<file path="src/rtl/lsu_pkg.sv">
`default_nettype none
// ============================================================================
// Module   : lsu_pkg
// Brief    : Shared funct3 codes, FSM state encoding and byte-enable constants
//            for the LSU memory stage.
// Revision : 1.0 - initial release
// ============================================================================
package lsu_pkg;

  localparam logic [2:0] F3_LB  = 3'b000;
  localparam logic [2:0] F3_LH  = 3'b001;
  localparam logic [2:0] F3_LW  = 3'b010;
  localparam logic [2:0] F3_LBU = 3'b100;
  localparam logic [2:0] F3_LHU = 3'b101;

  localparam logic [3:0] BE_BYTE    = 4'b0001;
  localparam logic [3:0] BE_HALF_LO = 4'b0011;
  localparam logic [3:0] BE_HALF_HI = 4'b1100;
  localparam logic [3:0] BE_WORD    = 4'b1111;

  typedef enum logic [1:0] {
    S_IDLE   = 2'd0,
    S_WAIT_R = 2'd1,
    S_RESP   = 2'd2
  } lsu_state_e;

endpackage
`default_nettype wire

</file>
<file path="src/rtl/lsu_align.sv">
`default_nettype none
// ============================================================================
// Module   : lsu_align
// Brief    : Combinational store lane steering, load extract/extend and
//            misaligned / reserved-funct3 fault detection.
// Revision : 1.0 - initial release
// ============================================================================
module lsu_align
  import lsu_pkg::*;
(
  input  logic [2:0]  funct3_i,
  input  logic        is_store_i,
  input  logic [1:0]  addr_lo_i,
  input  logic [31:0] rs2_i,
  input  logic [2:0]  hold_f3_i,
  input  logic [1:0]  hold_off_i,
  input  logic [31:0] word_i,
  output logic [3:0]  be_o,
  output logic [31:0] wdata_o,
  output logic        fault_o,
  output logic [31:0] rdata_o
);

  logic       w_reserved;
  logic       w_misaligned;
  logic [7:0] w_byte;
  logic [15:0] w_half;

  always_comb begin
    case (funct3_i[1:0])
      2'b01:   w_misaligned = addr_lo_i[0];
      2'b10:   w_misaligned = |addr_lo_i;
      default: w_misaligned = 1'b0;
    endcase
    if (is_store_i) w_reserved = !(funct3_i inside {F3_LB, F3_LH, F3_LW});
    else            w_reserved = !(funct3_i inside {F3_LB, F3_LH, F3_LW, F3_LBU, F3_LHU});
    fault_o = w_reserved | w_misaligned;
  end

  // Loads reuse the same lane pattern so the bus sees the bytes being read.
  always_comb begin
    case (funct3_i[1:0])
      2'b00: begin
        be_o    = BE_BYTE << addr_lo_i;
        wdata_o = {4{rs2_i[7:0]}};
      end
      2'b01: begin
        be_o    = addr_lo_i[1] ? BE_HALF_HI : BE_HALF_LO;
        wdata_o = {2{rs2_i[15:0]}};
      end
      default: begin
        be_o    = BE_WORD;
        wdata_o = rs2_i;
      end
    endcase
  end

  always_comb begin
    case (hold_off_i)
      2'd0:    w_byte = word_i[7:0];
      2'd1:    w_byte = word_i[15:8];
      2'd2:    w_byte = word_i[23:16];
      default: w_byte = word_i[31:24];
    endcase
    w_half = hold_off_i[1] ? word_i[31:16] : word_i[15:0];
    case (hold_f3_i)
      F3_LB:   rdata_o = {{24{w_byte[7]}}, w_byte};
      F3_LBU:  rdata_o = {24'd0, w_byte};
      F3_LH:   rdata_o = {{16{w_half[15]}}, w_half};
      F3_LHU:  rdata_o = {16'd0, w_half};
      default: rdata_o = word_i;
    endcase
  end

endmodule
`default_nettype wire

</file>
<file path="src/rtl/lsu_mem_stage.sv">
`default_nettype none
// ============================================================================
// Module   : lsu_mem_stage
// Brief    : M-stage load/store controller with req/gnt/rvalid data bus.
//            Optional wait timeout compiled in with LSU_TIMEOUT_EN.
// Revision : 1.0 - initial release
// ============================================================================
module lsu_mem_stage
  import lsu_pkg::*;
#(
  parameter int TIMEOUT_CYCLES = 255
) (
  input  logic        clk,
  input  logic        reset,
  input  logic        MemReadM,
  input  logic        MemWriteM,
  input  logic [2:0]  Funct3M,
  input  logic [31:0] ALUResultM,
  input  logic [31:0] WriteDataM,
  output logic [31:0] ReadDataM,
  output logic        Stall_M,
  output logic        FaultM,
  output logic        dmem_req,
  output logic        dmem_we,
  output logic [31:0] dmem_addr,
  output logic [3:0]  dmem_be,
  output logic [31:0] dmem_wdata,
  input  logic        dmem_gnt,
  input  logic        dmem_rvalid,
  input  logic [31:0] dmem_rdata
);

  lsu_state_e  state_q, state_d;
  logic [2:0]  f3_q, f3_d;
  logic [1:0]  off_q, off_d;
  logic [31:0] data_q, data_d;

  logic        w_access;
  logic        w_fault;
  logic        w_legal;
  logic        w_timeout;
  logic [3:0]  w_be;
  logic [31:0] w_wdata;
  logic [31:0] w_rdata;

  assign w_access = MemReadM | MemWriteM;
  assign w_legal  = w_access & ~w_fault;

  lsu_align u_align (
    .funct3_i   (Funct3M),
    .is_store_i (MemWriteM),
    .addr_lo_i  (ALUResultM[1:0]),
    .rs2_i      (WriteDataM),
    .hold_f3_i  (f3_q),
    .hold_off_i (off_q),
    .word_i     (data_q),
    .be_o       (w_be),
    .wdata_o    (w_wdata),
    .fault_o    (w_fault),
    .rdata_o    (w_rdata)
  );

`ifdef LSU_TIMEOUT_EN
  localparam int CNT_W = ($clog2(TIMEOUT_CYCLES + 1) > 8) ? $clog2(TIMEOUT_CYCLES + 1) : 8;
  logic [CNT_W-1:0] cnt_q, cnt_d;

  assign w_timeout = (cnt_q == CNT_W'(TIMEOUT_CYCLES));

  always_comb begin
    cnt_d = '0;
    if (!w_timeout) begin
      if (state_q == S_IDLE && w_legal && !dmem_gnt)      cnt_d = cnt_q + 1'b1;
      else if (state_q == S_WAIT_R && !dmem_rvalid)       cnt_d = cnt_q + 1'b1;
    end
  end

  always_ff @(posedge clk or negedge reset) begin
    if (!reset) cnt_q <= '0;
    else        cnt_q <= cnt_d;
  end
`else
  logic w_unused_cfg;
  assign w_unused_cfg = |TIMEOUT_CYCLES;
  assign w_timeout    = 1'b0;
`endif

  always_ff @(posedge clk or negedge reset) begin
    if (!reset) begin
      state_q <= S_IDLE;
      f3_q    <= '0;
      off_q   <= '0;
      data_q  <= '0;
    end else begin
      state_q <= state_d;
      f3_q    <= f3_d;
      off_q   <= off_d;
      data_q  <= data_d;
    end
  end

  always_comb begin
    state_d    = state_q;
    f3_d       = f3_q;
    off_d      = off_q;
    data_d     = data_q;
    ReadDataM  = '0;
    Stall_M    = 1'b0;
    FaultM     = 1'b0;
    dmem_req   = 1'b0;
    dmem_we    = 1'b0;
    dmem_addr  = '0;
    dmem_be    = '0;
    dmem_wdata = '0;
    case (state_q)
      S_IDLE: begin
        if (w_access && (w_fault || w_timeout)) begin
          FaultM = 1'b1;
        end else if (w_legal) begin
          dmem_req   = 1'b1;
          dmem_we    = MemWriteM;
          dmem_addr  = {ALUResultM[31:2], 2'b00};
          dmem_be    = w_be;
          dmem_wdata = MemWriteM ? w_wdata : '0;
          if (!dmem_gnt) begin
            Stall_M = 1'b1;
          end else if (!MemWriteM) begin
            Stall_M = 1'b1;
            f3_d    = Funct3M;
            off_d   = ALUResultM[1:0];
            state_d = S_WAIT_R;
          end
        end
      end
      S_WAIT_R: begin
        if (w_timeout) begin
          FaultM  = 1'b1;
          state_d = S_IDLE;
        end else begin
          Stall_M = 1'b1;
          if (dmem_rvalid) begin
            data_d  = dmem_rdata;
            state_d = S_RESP;
          end
        end
      end
      S_RESP: begin
        ReadDataM = w_rdata;
        state_d   = S_IDLE;
      end
      default: state_d = S_IDLE;
    endcase
    // Outputs stay quiet for the whole time reset is held, whatever the inputs.
    if (!reset) begin
      ReadDataM  = '0;
      Stall_M    = 1'b0;
      FaultM     = 1'b0;
      dmem_req   = 1'b0;
      dmem_we    = 1'b0;
      dmem_addr  = '0;
      dmem_be    = '0;
      dmem_wdata = '0;
    end
  end

endmodule
`default_nettype wire

</file>
<file path="config.mk">
export PLATFORM = ihp-sg13g2
export DESIGN_NAME = lsu_mem_stage
export DESIGN_NICKNAME = d
export VERILOG_FILES = /design/src/rtl/lsu_pkg.sv /design/src/rtl/lsu_align.sv /design/src/rtl/lsu_mem_stage.sv
export SDC_FILE = /design/constraint.sdc
export NUM_CORES = 1
export LEC_CHECK = 0
export BUFFER_PORTS_ARGS = -buffer_cell sg13g2_buf_2
export CAP_MARGIN = 20
export CORE_MARGIN = 20
export CORE_UTILIZATION = 40
export DETAILED_ROUTE_END_ITERATION = 16
export PLACE_DENSITY = 0.73
export SKIP_LAST_GASP = 1
export SYNTH_ARGS = -nofsm -noshare
export SYNTH_HDL_FRONTEND = slang
export SYNTH_SLANG_ARGS = --single-unit
</file>
<file path="constraint.sdc">
create_clock -name clk -period 0.9 [get_ports clk]
set_input_delay 0.045 -clock clk [delete_from_list [all_inputs] [get_ports clk]]
set_output_delay 0.045 -clock clk [all_outputs]
set_load 0.03 [all_outputs]
</file>
==> results of run 1 <==
through the flow:
stage | worst slack (ns) | area, µm²
3_5_place_dp | -0.186 | 8610
6_report | -0.394 | 11500
3_3_place_gp | -0.132 | 8610
5_1_grt | -0.463 | 11500
4_1_cts | -0.337 | 11100
2_1_floorplan | -0.0695 | 6100
synth_stat cells, drive strengths merged:
master / instances / share of area
nor2: 16 / 0.025
and4: 1 / 0.0025
and2: 52 / 0.082
and3: 2 / 0.0044
nand3: 1 / 0.0016
nor2b: 12 / 0.019
a22oi: 16 / 0.030
inv: 12 / 0.013
or3: 3 / 0.0066
or2: 2 / 0.0031
a221oi: 2 / 0.0050
nand4: 1 / 0.0019
nand3b: 4 / 0.0088
nor3: 4 / 0.0063
nor4: 4 / 0.0076
a21oi: 62 / 0.10
tielo: 1 / 0.0013
nand2: 50 / 0.064
dfrbpq: 39 / 0.33
nand2b: 4 / 0.0063
buf: 37 / 0.065
o21ai: 17 / 0.027
a21o: 12 / 0.026
mux2: 52 / 0.16
flip-flops by register name (all words and copies together) (netlist names):
signal / cells
state_q: 2
f3_q: 3
data_q: 32
off_q: 2
final cells by class:
class	count	area, µm²
multi-input combinational	317	3820
inverter	12	83.5
timing repair buffer	370	5510
fill	432	2470
sequential	39	1920
tie	2	14.5
clock buffer	15	174
clock inverter	1	5.44
critical path, stage by stage (launching register included):
cell	delay, ns
dfrbpq_2	0.22
buf_8	0.10
buf_1	0.09
nor2b_1	0.12
buf_1	0.10
a21o_1	0.08
a22oi_1	0.10
a21oi_2	0.10
buf_4	0.12
layer usage:
layer,routed length [µm],vias to the layer above,part of all wire
Metal1,-,2128,-
Metal2,12500,2143,0.50
Metal3,10400,285,0.42
Metal4,1980,2,0.080
Metal5,18,-,0.00072
cells by family (layout without fill, tap and decap cells):
logic type	Yosys count	after routing	share of synthesized area
AO/OA/AOI/OAI	109	109	0.188
buffers and inverters	49	398	0.0772
other	1	2	0.00126
AND/OR/NAND/NOR	156	156	0.238
flip-flops	39	39	0.332
multiplexers	52	52	0.164
power breakdown:
group	internal (W)	switching [W]	total, W
clock network	0.000444	0.000411	0.000855
registers	0.00312	0.000433	0.00356
logic	0.00183	0.00146	0.00329
total	0.00540	0.00231	0.00770
worst min path at each step:
stage / startpoint / end / slack [ns]
after floorplan: reset / data_q[0] / 0.14
after global placement: dmem_rdata[28] / data_q[28] / 0.24
after detailed placement: dmem_rdata[8] / data_q[8] / 0.24
after CTS: dmem_rdata[4] / data_q[4] / 0.003
after global routing: dmem_gnt / f3_q[2] / 0.01
final: dmem_gnt / f3_q[2] / 0.03
what timing repair did:
action	4_1_cts	5_1_grt
endpoints found under the setup margin	140	141
setup buffers	16	8
pin swaps	49	21
hold buffers	32	1
hold endpoints to repair	32	1
resized for setup	229	53
==> flow_summary_export.csv, run 1 <==
group,metric,value,unit
worst_setup_path,arrival,1.25,ns
worst_setup_path,end_kind,"primary output",
worst_setup_path,cp-start-kind,"register",
floorplanning,ios,209,
grt,antenna_found_initial,0,
cells_and_area,layout_common_cells,"buf_2, buf_8, buf_1",
yosys,syn_area_per_cell,14.2,µm²
cells_and_area,drive_above_1_share,0.524,
worst_setup_path,timing.rr.start,"state_q[1]",
floorplanning,core,0.0140,mm²
floorplanning,row_count,31,
placement,gp_congestion,0.654,
clocking,clk_pin_slew,0.04,ns
power_and_ir_drop,power.total,0.00770,W
yosys,yosysSeqAreaShare,0.332,
floorplanning,taps,0,
grt,grtUsageTotal,0.121,
grt,grt_max_degree,9,
power_and_ir_drop,powerDensity,668,mW/mm²
clocking,cts.sinks,39,
yosys,ys_warn_count,1,
clocking,cts_tree,"done",
floorplanning,die_h,160,µm
routing,drc,0,
worst_setup_path,cp-endpoint,"ReadDataM[14]",
clocking,cts_buffer_depth,2,
clocking,cts_root_buf,"buf_4",
timing,fin_ws,-0.394,ns
yosys,syn_area,0.00576,mm²
timing,fin_crit,1.29,ns
grt,grtUsagemetal2,0.315,
grt,top_usage_layer,"Metal2",
cells_and_area,diodes,0,
power_and_ir_drop,vdd_drop_max,12.1,mV
worst_setup_path,cp.required,0.85,ns
worst_setup_path,reg2reg_depth,6,
floorplanning,die_area,0.0256,mm²
worst_setup_path,r2r_slack,-0.18,ns
placement,dp_hpwl,16.2,mm
routing,dr.first_iter.drc_count,399,
timing,final-max-slew-violation-count,0,
timing,slew_headroom,0.906,
timing,rsz0062_at_grt,"true",
floorplanning,die_width,160,µm
grt,use_metal3,0.182,
hold_path,holdCritPathClass,"input port to register",
hold_path,min_path_cells,3,
clocking,worstSkewPairLatency,0.23,ns
yosys,synth_cells,406,
power_and_ir_drop,leakage,333,nW
routing,vias,4558,
clocking,h-tree-depth,3,
routing,wl_per_cell,32.9,µm
timing,final.period_utilization,1.44,
cells_and_area,stdcell_count,756,
yosys,ys_types,32,
timing,tns,-36.46,ns
cells_and_area,syn2layout_area_growth,100,%
timing,drv_fanout,0,
timing,fin_skew,0.00337,ns
timing,holdWs,0.0333,ns
timing,tightest_slew,0.237,ns
worst_setup_path,worstSetupPathType,"register to primary output",
timing,hold_viol,0,
grt,grt_pass1_vias,4538,
timing,timing.fmax,773,MHz
grt,grt_pass1_wl,34.7,mm
outcome,violations,"setup timing",
cells_and_area,nNetsFinal,856,
routing,postRouteAntennaNets,0,
worst_setup_path,crit_start,"off_q[1]",
routing,drtPass1Iterations,5,
grt,gr-usage-metal4,0.00353,
placement,place_inst,684,
routing,wl,24.9,mm
floorplanning,start_util,0.411,
routing,avgViaCountPerCell,6.03,
timing,setup_violations,141,
clocking,numCtsBuffers,9,
worst_setup_path,r2r-end,"off_q[0]",
cells_and_area,final_core_utilization,0.823,
worst_setup_path,path_max_fanout,5,
grt,grt.overflow.total,0,
yosys,ys_seq_elements,39,
placement,io_buffers,206,
job,cap_violations,0,
outcome,status,"complete, but fails checks",
cells_and_area,final_common_cell,"buf_2",
No activity file was read; power rests on OpenSTA's default activity.
==> run 2: changes to the inputs <==
--- a/config.mk
+++ b/config.mk
@@ -5,12 +5,13 @@
 export SDC_FILE = /design/constraint.sdc
 export NUM_CORES = 1
 export LEC_CHECK = 0
+export ABC_AREA = 1
 export BUFFER_PORTS_ARGS = -buffer_cell sg13g2_buf_2
 export CAP_MARGIN = 20
 export CORE_MARGIN = 20
 export CORE_UTILIZATION = 40
 export DETAILED_ROUTE_END_ITERATION = 16
-export PLACE_DENSITY = 0.73
+export PLACE_DENSITY = 0.74
 export SKIP_LAST_GASP = 1
 export SYNTH_ARGS = -nofsm -noshare
 export SYNTH_HDL_FRONTEND = slang
==> run 2 against run 1 <==
Net effect:
- the flow still finishes with violations (setup timing)
- die area decreased by 5.4%
- design area decreased by 9.8%
- cell count increased by 1.3%
- synthesized cell count increased by 2.5%
- sequential share of layout area increased by 1.8 points
- critical path depth unchanged
- global-route usage decreased by 1.1 points
- critical endpoint is now dmem_wdata[30]
- largest cell class unchanged
==> flow_summary_export.csv, run 2 <==
group,metric,value,unit
clocking,h-tree-depth,3,
placement,place_inst,702,
cells_and_area,drive_above_1_share,0.540,
timing,tightest_slew,0.227,ns
yosys,synth_area_leaders,"dfrbpq_1, a21oi_1, nand2_1",
grt,grt_max_degree,9,
routing,postRouteAntennaNets,0,
timing,timing.fmax,777,MHz
yosys,synth_top_area_cell,"dfrbpq_1",
routing,drtPass1Iterations,5,
yosys,synth_cells,416,
timing,slew_headroom,0.910,
timing,setup_violations,107,
floorplanning,taps,0,
routing,vias,4467,
timing,holdWs,0.0817,ns
placement,dp_hpwl,15.9,mm
routing,wl,22.5,mm
yosys,synthTopCellsByCount,"a21oi_1, nand2_1, nor2_1, dfrbpq_1, inv_1",
power_and_ir_drop,leakage,273,nW
floorplanning,row_count,29,
yosys,syn_area,0.00535,mm²
clocking,numCtsBuffers,9,
yosys,ys_types,26,
timing,fin_ws,-0.387,ns
timing,hold_viol,0,
grt,grt_pass1_wl,29.6,mm
timing,fin_crit,1.29,ns
floorplanning,ios,209,
floorplanning,die_h,156,µm
grt,grt.overflow.total,0,
yosys,ys_warn_count,1,
cells_and_area,final_common_cell,"buf_2",
worst_setup_path,cp-start-kind,"register",
hold_path,holdCritPathClass,"input port to register",
power_and_ir_drop,power.total,0.00693,W
cells_and_area,layout_common_cells,"buf_2, buf_1, buf_8",
worst_setup_path,path_max_fanout,8,
worst_setup_path,worstSetupPathType,"register to primary output",
floorplanning,die_width,156,µm
timing,tns,-32.32,ns
power_and_ir_drop,powerDensity,667,mW/mm²
cells_and_area,fin_area,0.0104,mm²
worst_setup_path,cp.required,0.85,ns
placement,io_buffers,206,
timing,fin_skew,0.00663,ns
timing,drv_fanout,0,
yosys,synth_flop_cell,"dfrbpq_1",
clocking,cts.sinks,39,
cells_and_area,nNetsFinal,866,
clocking,clk_pin_slew,0.05,ns
cells_and_area,stdcell_count,766,
worst_setup_path,end_kind,"primary output",
yosys,yosysSeqAreaShare,0.357,
placement,placed_cell_area,0.00835,mm²
floorplanning,start_util,0.424,
placement,gp_congestion,0.631,
worst_setup_path,arrival,1.24,ns
outcome,violations,"setup timing",
clocking,worstSkewPairLatency,0.23,ns
outcome,status,"complete, but fails checks",
cells_and_area,largest_register,"data_q",
routing,wl_per_cell,29.3,µm
routing,dr.first_iter.drc_count,387,
grt,grtUsageTotal,0.111,
routing,drc,0,
yosys,synth_most_common_cell,"a21oi_1",
yosys,yosysTopAreaCellShare,0.357,
clocking,cts_buffer_depth,2,
job,cap_violations,0,
yosys,syn_area_per_cell,12.9,µm²
grt,grt_pass1_vias,4025,
cells_and_area,diodes,0,
power_and_ir_drop,vdd_drop_max,42.6,mV
grt,antenna_found_initial,0,
clocking,cts_root_buf,"buf_4",
timing,final.period_utilization,1.43,
cells_and_area,syn2layout_area_growth,94.4,%
clocking,cts_tree,"done",
cells_and_area,largest_register_ffs,32,
yosys,ys_seq_elements,39,
floorplanning,die_area,0.0242,mm²
timing,rsz0062_at_grt,"true",
routing,avgViaCountPerCell,5.83,
floorplanning,core,0.0126,mm²
timing,final-max-slew-violation-count,0,
cells_and_area,top_regs,"data_q x32, f3_q x3",
-- run 2: critical path, cell delays in order (launching register included) --
cell      delay [ns]
dfrbpq_2        0.20
inv_4           0.03
nand4_1         0.17
nor2b_2         0.13
nand2_2         0.09
buf_8           0.11
buf_8           0.10
nor2_2          0.08
buf_8           0.10
-- run 2: cell type report --
class,count,area (µm²)
multi-input combinational,307,3350
inverter,41,252
clock inverter,1,5.44
timing repair buffer,361,4680
sequential,39,1920
clock buffer,15,174
fill,461,2230
tie,2,14.5
-- run 2: per-layer routing --
metal | vias up | global-route usage | part of all wire | routed length (µm)
Metal5 | - | 0 | 0.0027 | 61
Metal2 | 2093 | 0.309 | 0.57 | 12800
Metal1 | 2118 | - | - | -
Metal4 | 6 | 0.00572 | 0.069 | 1540
Metal3 | 250 | 0.148 | 0.36 | 8070
-- run 2: kinds of logic (layout without fill, tap and decap cells) --
family,Yosys count,in the layout,share of synthesized area
buffers and inverters,69,418,0.0930
multiplexers,17,17,0.0577
AND/OR/NAND/NOR,180,180,0.288
AO/OA/AOI/OAI,110,110,0.203
other,1,2,0.00136
flip-flops,39,39,0.357
-- run 2: report_power, final --
group          internal, W  switching (W)  total (W)
Combinational      0.00131        0.00142    0.00273
Sequential         0.00303       0.000284    0.00332
Clock             0.000445       0.000442   0.000887
Total              0.00479        0.00215    0.00693
-- run 2: worst paths after layout --
| path | from | end | slack, ns | depth (start not counted) |
|---|---|---|---|---|
| worst max-delay path | state_q[0] | dmem_wdata[30] | -0.39 | 8 |
| worst min-delay path | Funct3M[2] | f3_q[2] | 0.08 | 4 |
| worst max register to register | state_q[1] | data_q[14] | -0.02 | 7 |
| worst min register to register | f3_q[2] | f3_q[2] | 0.31 | 2 |
| max in group asynchronous | reset | data_q[31] | 0.32 | 4 |
| min in group asynchronous | reset | data_q[23] | 0.10 | 2 |
-- run 2: what timing repair did --
item,4_1_cts,5_1_grt
resized for setup,96,93
setup buffers,7,9
endpoints found under the hold margin,21,13
endpoints found under the setup margin,133,138
pin swaps,15,20
hold buffers,20,13
-- run 2: stage by stage --
step	util	setup slack [ns]
3_3_place_gp	0.661	-0.0758
2_1_floorplan	-	-0.156
3_5_place_dp	0.661	-0.123
6_report	0.823	-0.387
4_1_cts	0.753	-0.313
5_1_grt	0.823	-0.474
==> run 3: changes to the inputs <==
--- a/config.mk
+++ b/config.mk
@@ -11,8 +11,9 @@
 export CORE_MARGIN = 20
 export CORE_UTILIZATION = 40
 export DETAILED_ROUTE_END_ITERATION = 16
-export PLACE_DENSITY = 0.74
+export PLACE_DENSITY_LB_ADDON = 0.12
 export SKIP_LAST_GASP = 1
 export SYNTH_ARGS = -nofsm -noshare
 export SYNTH_HDL_FRONTEND = slang
+export SYNTH_HIERARCHICAL = 1
 export SYNTH_SLANG_ARGS = --single-unit
==> run 3 against run 2 <==
Net effect:
- the run still ends with setup timing unresolved
- hold slack worse by 0.042 ns
- clock skew is 0.00088 ns higher
- critical path depth up 3
- sequential power increased by 3%
- total power rose by 20%
- utilization down 3.2 points
- via count is 13% higher
- fmax is 6.5% lower
- critical path type unchanged
- critical endpoint is now ReadDataM[19]
- largest power group is now combinational cells
- highest routed layer unchanged
==> flow_summary_export.csv, run 3 <==
group,metric,value,unit
hold_path,holdCritPathClass,"input port to register",
timing,setup_violations,102,
grt,antenna_found_initial,0,
placement,placed_cell_area,0.00918,mm²
worst_setup_path,arrival,1.33,ns
worst_setup_path,critPathSlowestCell,"dfrbpq_2",
grt,grt_pass1_vias,4928,
routing,vias,5062,
placement,io_buffers,206,
yosys,ys_types,24,
yosys,syn_area_per_cell,11.5,µm²
yosys,ys_warn_count,4,
hold_path,hold_start,"dmem_rdata[28]",
clocking,numCtsBuffers,9,
routing,wl,25.0,mm
cells_and_area,stdcell_count,906,
cells_and_area,syn2layout_area_growth,89.5,%
grt,grt_max_degree,9,
clocking,cts_tree,"done",
clocking,clk_pin_slew,0.04,ns
floorplanning,taps,0,
timing,rsz0062_at_grt,"true",
grt,grt.overflow.total,0,
timing,final-max-slew-violation-count,0,
worst_setup_path,r2r_slack,0.02,ns
timing,drv_fanout,0,
power_and_ir_drop,seq_power_share,0.411,
worst_setup_path,reg2reg_depth,7,
routing,metal2Wirelength,13.6,mm
power_and_ir_drop,switching_share,0.294,
clocking,h-tree-depth,3,
power_and_ir_drop,p_sw,0.00244,W
cells_and_area,drive_above_1_share,0.450,
power_and_ir_drop,powerDensity,689,mW/mm²
timing,fin_crit,1.38,ns
hold_path,hold_end,"data_q[28]",
outcome,violations,"setup timing",
routing,dr.first_iter.drc_count,398,
worst_setup_path,crit_chain,"inv_2 > nand2_2 > nand2_1 > nand2_2 > nand2_2 > nand3_1 > buf_4 > buf_8 > nand3_1 > nor2b_2 > buf_8",
routing,metal4_length,1.48,mm
timing,slew_headroom,0.908,
routing,postRouteAntennaNets,0,
outcome,status,"complete, but fails checks",
timing,tns,-33.16,ns
yosys,synth_flop_cell,"dfrbpq_1",
grt,grtUsageTotal,0.116,
cells_and_area,largest_register,"data_q",
yosys,yosysSeqAreaShare,0.301,
placement,gp_congestion,0.615,
placement,place_inst,842,
worst_setup_path,r2r-end,"data_q[14]",
timing,fin_skew,0.00751,ns
floorplanning,start_util,0.418,
power_and_ir_drop,internal-power,0.00586,W
worst_setup_path,timing.rr.start,"state_q[0]",
yosys,yosysTopAreaCellShare,0.301,
floorplanning,die_area,0.0276,mm²
power_and_ir_drop,vdd_drop_max,17.3,mV
floorplanning,row_count,32,
worst_setup_path,path_common_cell,"nand2_2",
routing,wl_metal3,9.93,mm
cells_and_area,nNetsFinal,1006,
floorplanning,die_h,166,µm
timing,tightest_slew,0.231,ns
power_and_ir_drop,p_comb_frac,0.485,
floorplanning,die_width,166,µm
yosys,ys_seq_elements,39,
routing,drtPass1Iterations,4,
yosys,synth_cells,555,
worst_setup_path,end_kind,"primary output",
cells_and_area,top_regs,"data_q x32, f3_q x3",
clocking,cts.sinks,39,
worst_setup_path,cp_slowest_stage_delay,0.22,ns
worst_setup_path,cp.required,0.85,ns
placement,dp_hpwl,17.3,mm
timing,hold_viol,0,
cells_and_area,fin_area,0.0120,mm²
cells_and_area,diodes,0,
grt,grt_pass1_wl,36.3,mm
cells_and_area,largest_register_ffs,32,
yosys,synth_top_area_cell,"dfrbpq_1",
clocking,cts_root_buf,"buf_4",
cells_and_area,layout_common_cells,"nand2_1, buf_2, buf_8",
timing,final.period_utilization,1.53,
job,cap_violations,0,
cells_and_area,final_common_cell,"nand2_1",
worst_setup_path,worstSetupPathType,"register to primary output",
yosys,synth_most_common_cell,"nand2_1",
power_and_ir_drop,leakage,362,nW
timing,fin_ws,-0.476,ns
yosys,synth_area_leaders,"dfrbpq_1, nand2_1, nor2b_1",
floorplanning,core,0.0152,mm²
yosys,synthTopCellsByCount,"nand2_1, nor2b_1, inv_1, o21ai_1, nand3_1",
routing,avgViaCountPerCell,5.59,
timing,timing.fmax,727,MHz
power_and_ir_drop,clkPwrFrac,0.104,
clocking,cts_buffer_depth,2,
worst_setup_path,cp-start-kind,"register",
timing,holdWs,0.0393,ns
floorplanning,ios,209,
routing,wl_per_cell,27.6,µm
yosys,syn_area,0.00636,mm²
hold_path,min_path_cells,3,
clocking,worstSkewPairLatency,0.24,ns
worst_setup_path,path_max_fanout,7,
routing,drc,0,
-- run 3: cell families (layout without fill, tap and decap cells) --
| family | after synthesis | count (layout) | synth area share |
|---|---|---|---|
| other | 1 | 2 | 0.00114 |
| AOI/OAI and AO/OA | 74 | 74 | 0.108 |
| xor gates and xnor gates | 1 | 1 | 0.00228 |
| DFF | 39 | 39 | 0.301 |
| muxes | 8 | 8 | 0.0228 |
| and+or+nand+nor | 321 | 321 | 0.433 |
| buffers and inverters | 111 | 461 | 0.132 |
-- run 3: worst max-delay path: cells and delay by family (launching register included) --
family / cells / cell delay [ns]
DFF: 1 / 0.22
and+or+nand+nor: 7 / 0.51
buffers and inverters: 4 / 0.37
-- run 3: area by class of cell --
| type | count | area (µm²) |
|---|---|---|
| Tie cell | 2 | 14.5 |
| Multi-Input combinational cell | 404 | 3910 |
| Clock buffer | 15 | 174 |
| Timing Repair Buffer | 376 | 5620 |
| Inverter | 69 | 399 |
| Fill cell | 608 | 3170 |
| Sequential cell | 39 | 1920 |
| Clock inverter | 1 | 5.44 |
-- run 3: power by group through the flow --
stage                     combinational (W)  sequential (W)  clock [W]
after floorplan                     0.00226         0.00333          0
after global placement              0.00323         0.00342          0
after detailed placement            0.00329         0.00344          0
after CTS                           0.00373         0.00341   0.000889
after global routing                0.00429         0.00346   0.000949
final                               0.00402         0.00342   0.000864
-- run 3: timing repair --
action | 4_1_cts | 5_1_grt
resized for setup | 225 | 68
hold buffers | 32 | 0
setup buffers | 18 | 11
setup endpoints to repair | 102 | 140
pin swaps | 7 | 7
endpoints found under the hold margin | 32 | 0
-- run 3: metal layers --
layer,GRT usage,vias to the layer above,part of all wire
Metal1,-,2440,-
Metal2,0.316,2366,0.54
Metal3,0.163,254,0.40
Metal4,0.00422,2,0.059
Metal5,0,-,0.000040
-- run 3: worst max-delay path by stage --
stage / cells after the start / slack (ns) / to / start
finish: 11 / -0.48 / ReadDataM[19] / off_q[1]
global route: 11 / -0.54 / ReadDataM[19] / off_q[1]
CTS: 9 / -0.44 / ReadDataM[10] / off_q[1]
detailed placement: 11 / -0.22 / ReadDataM[23] / off_q[1]
global placement: 10 / -0.15 / ReadDataM[6] / off_q[1]
floorplan: 9 / -0.24 / ReadDataM[28] / off_q[1]
-- run 3: per-stage QoR --
step,util,total power [W],setup slack [ns]
3_5_place_dp,0.603,0.00673,-0.216
5_1_grt,0.792,0.00871,-0.541
4_1_cts,0.765,0.00803,-0.436
3_3_place_gp,0.603,0.00665,-0.149
6_report,0.792,0.00830,-0.476
2_1_floorplan,-,0.00559,-0.240
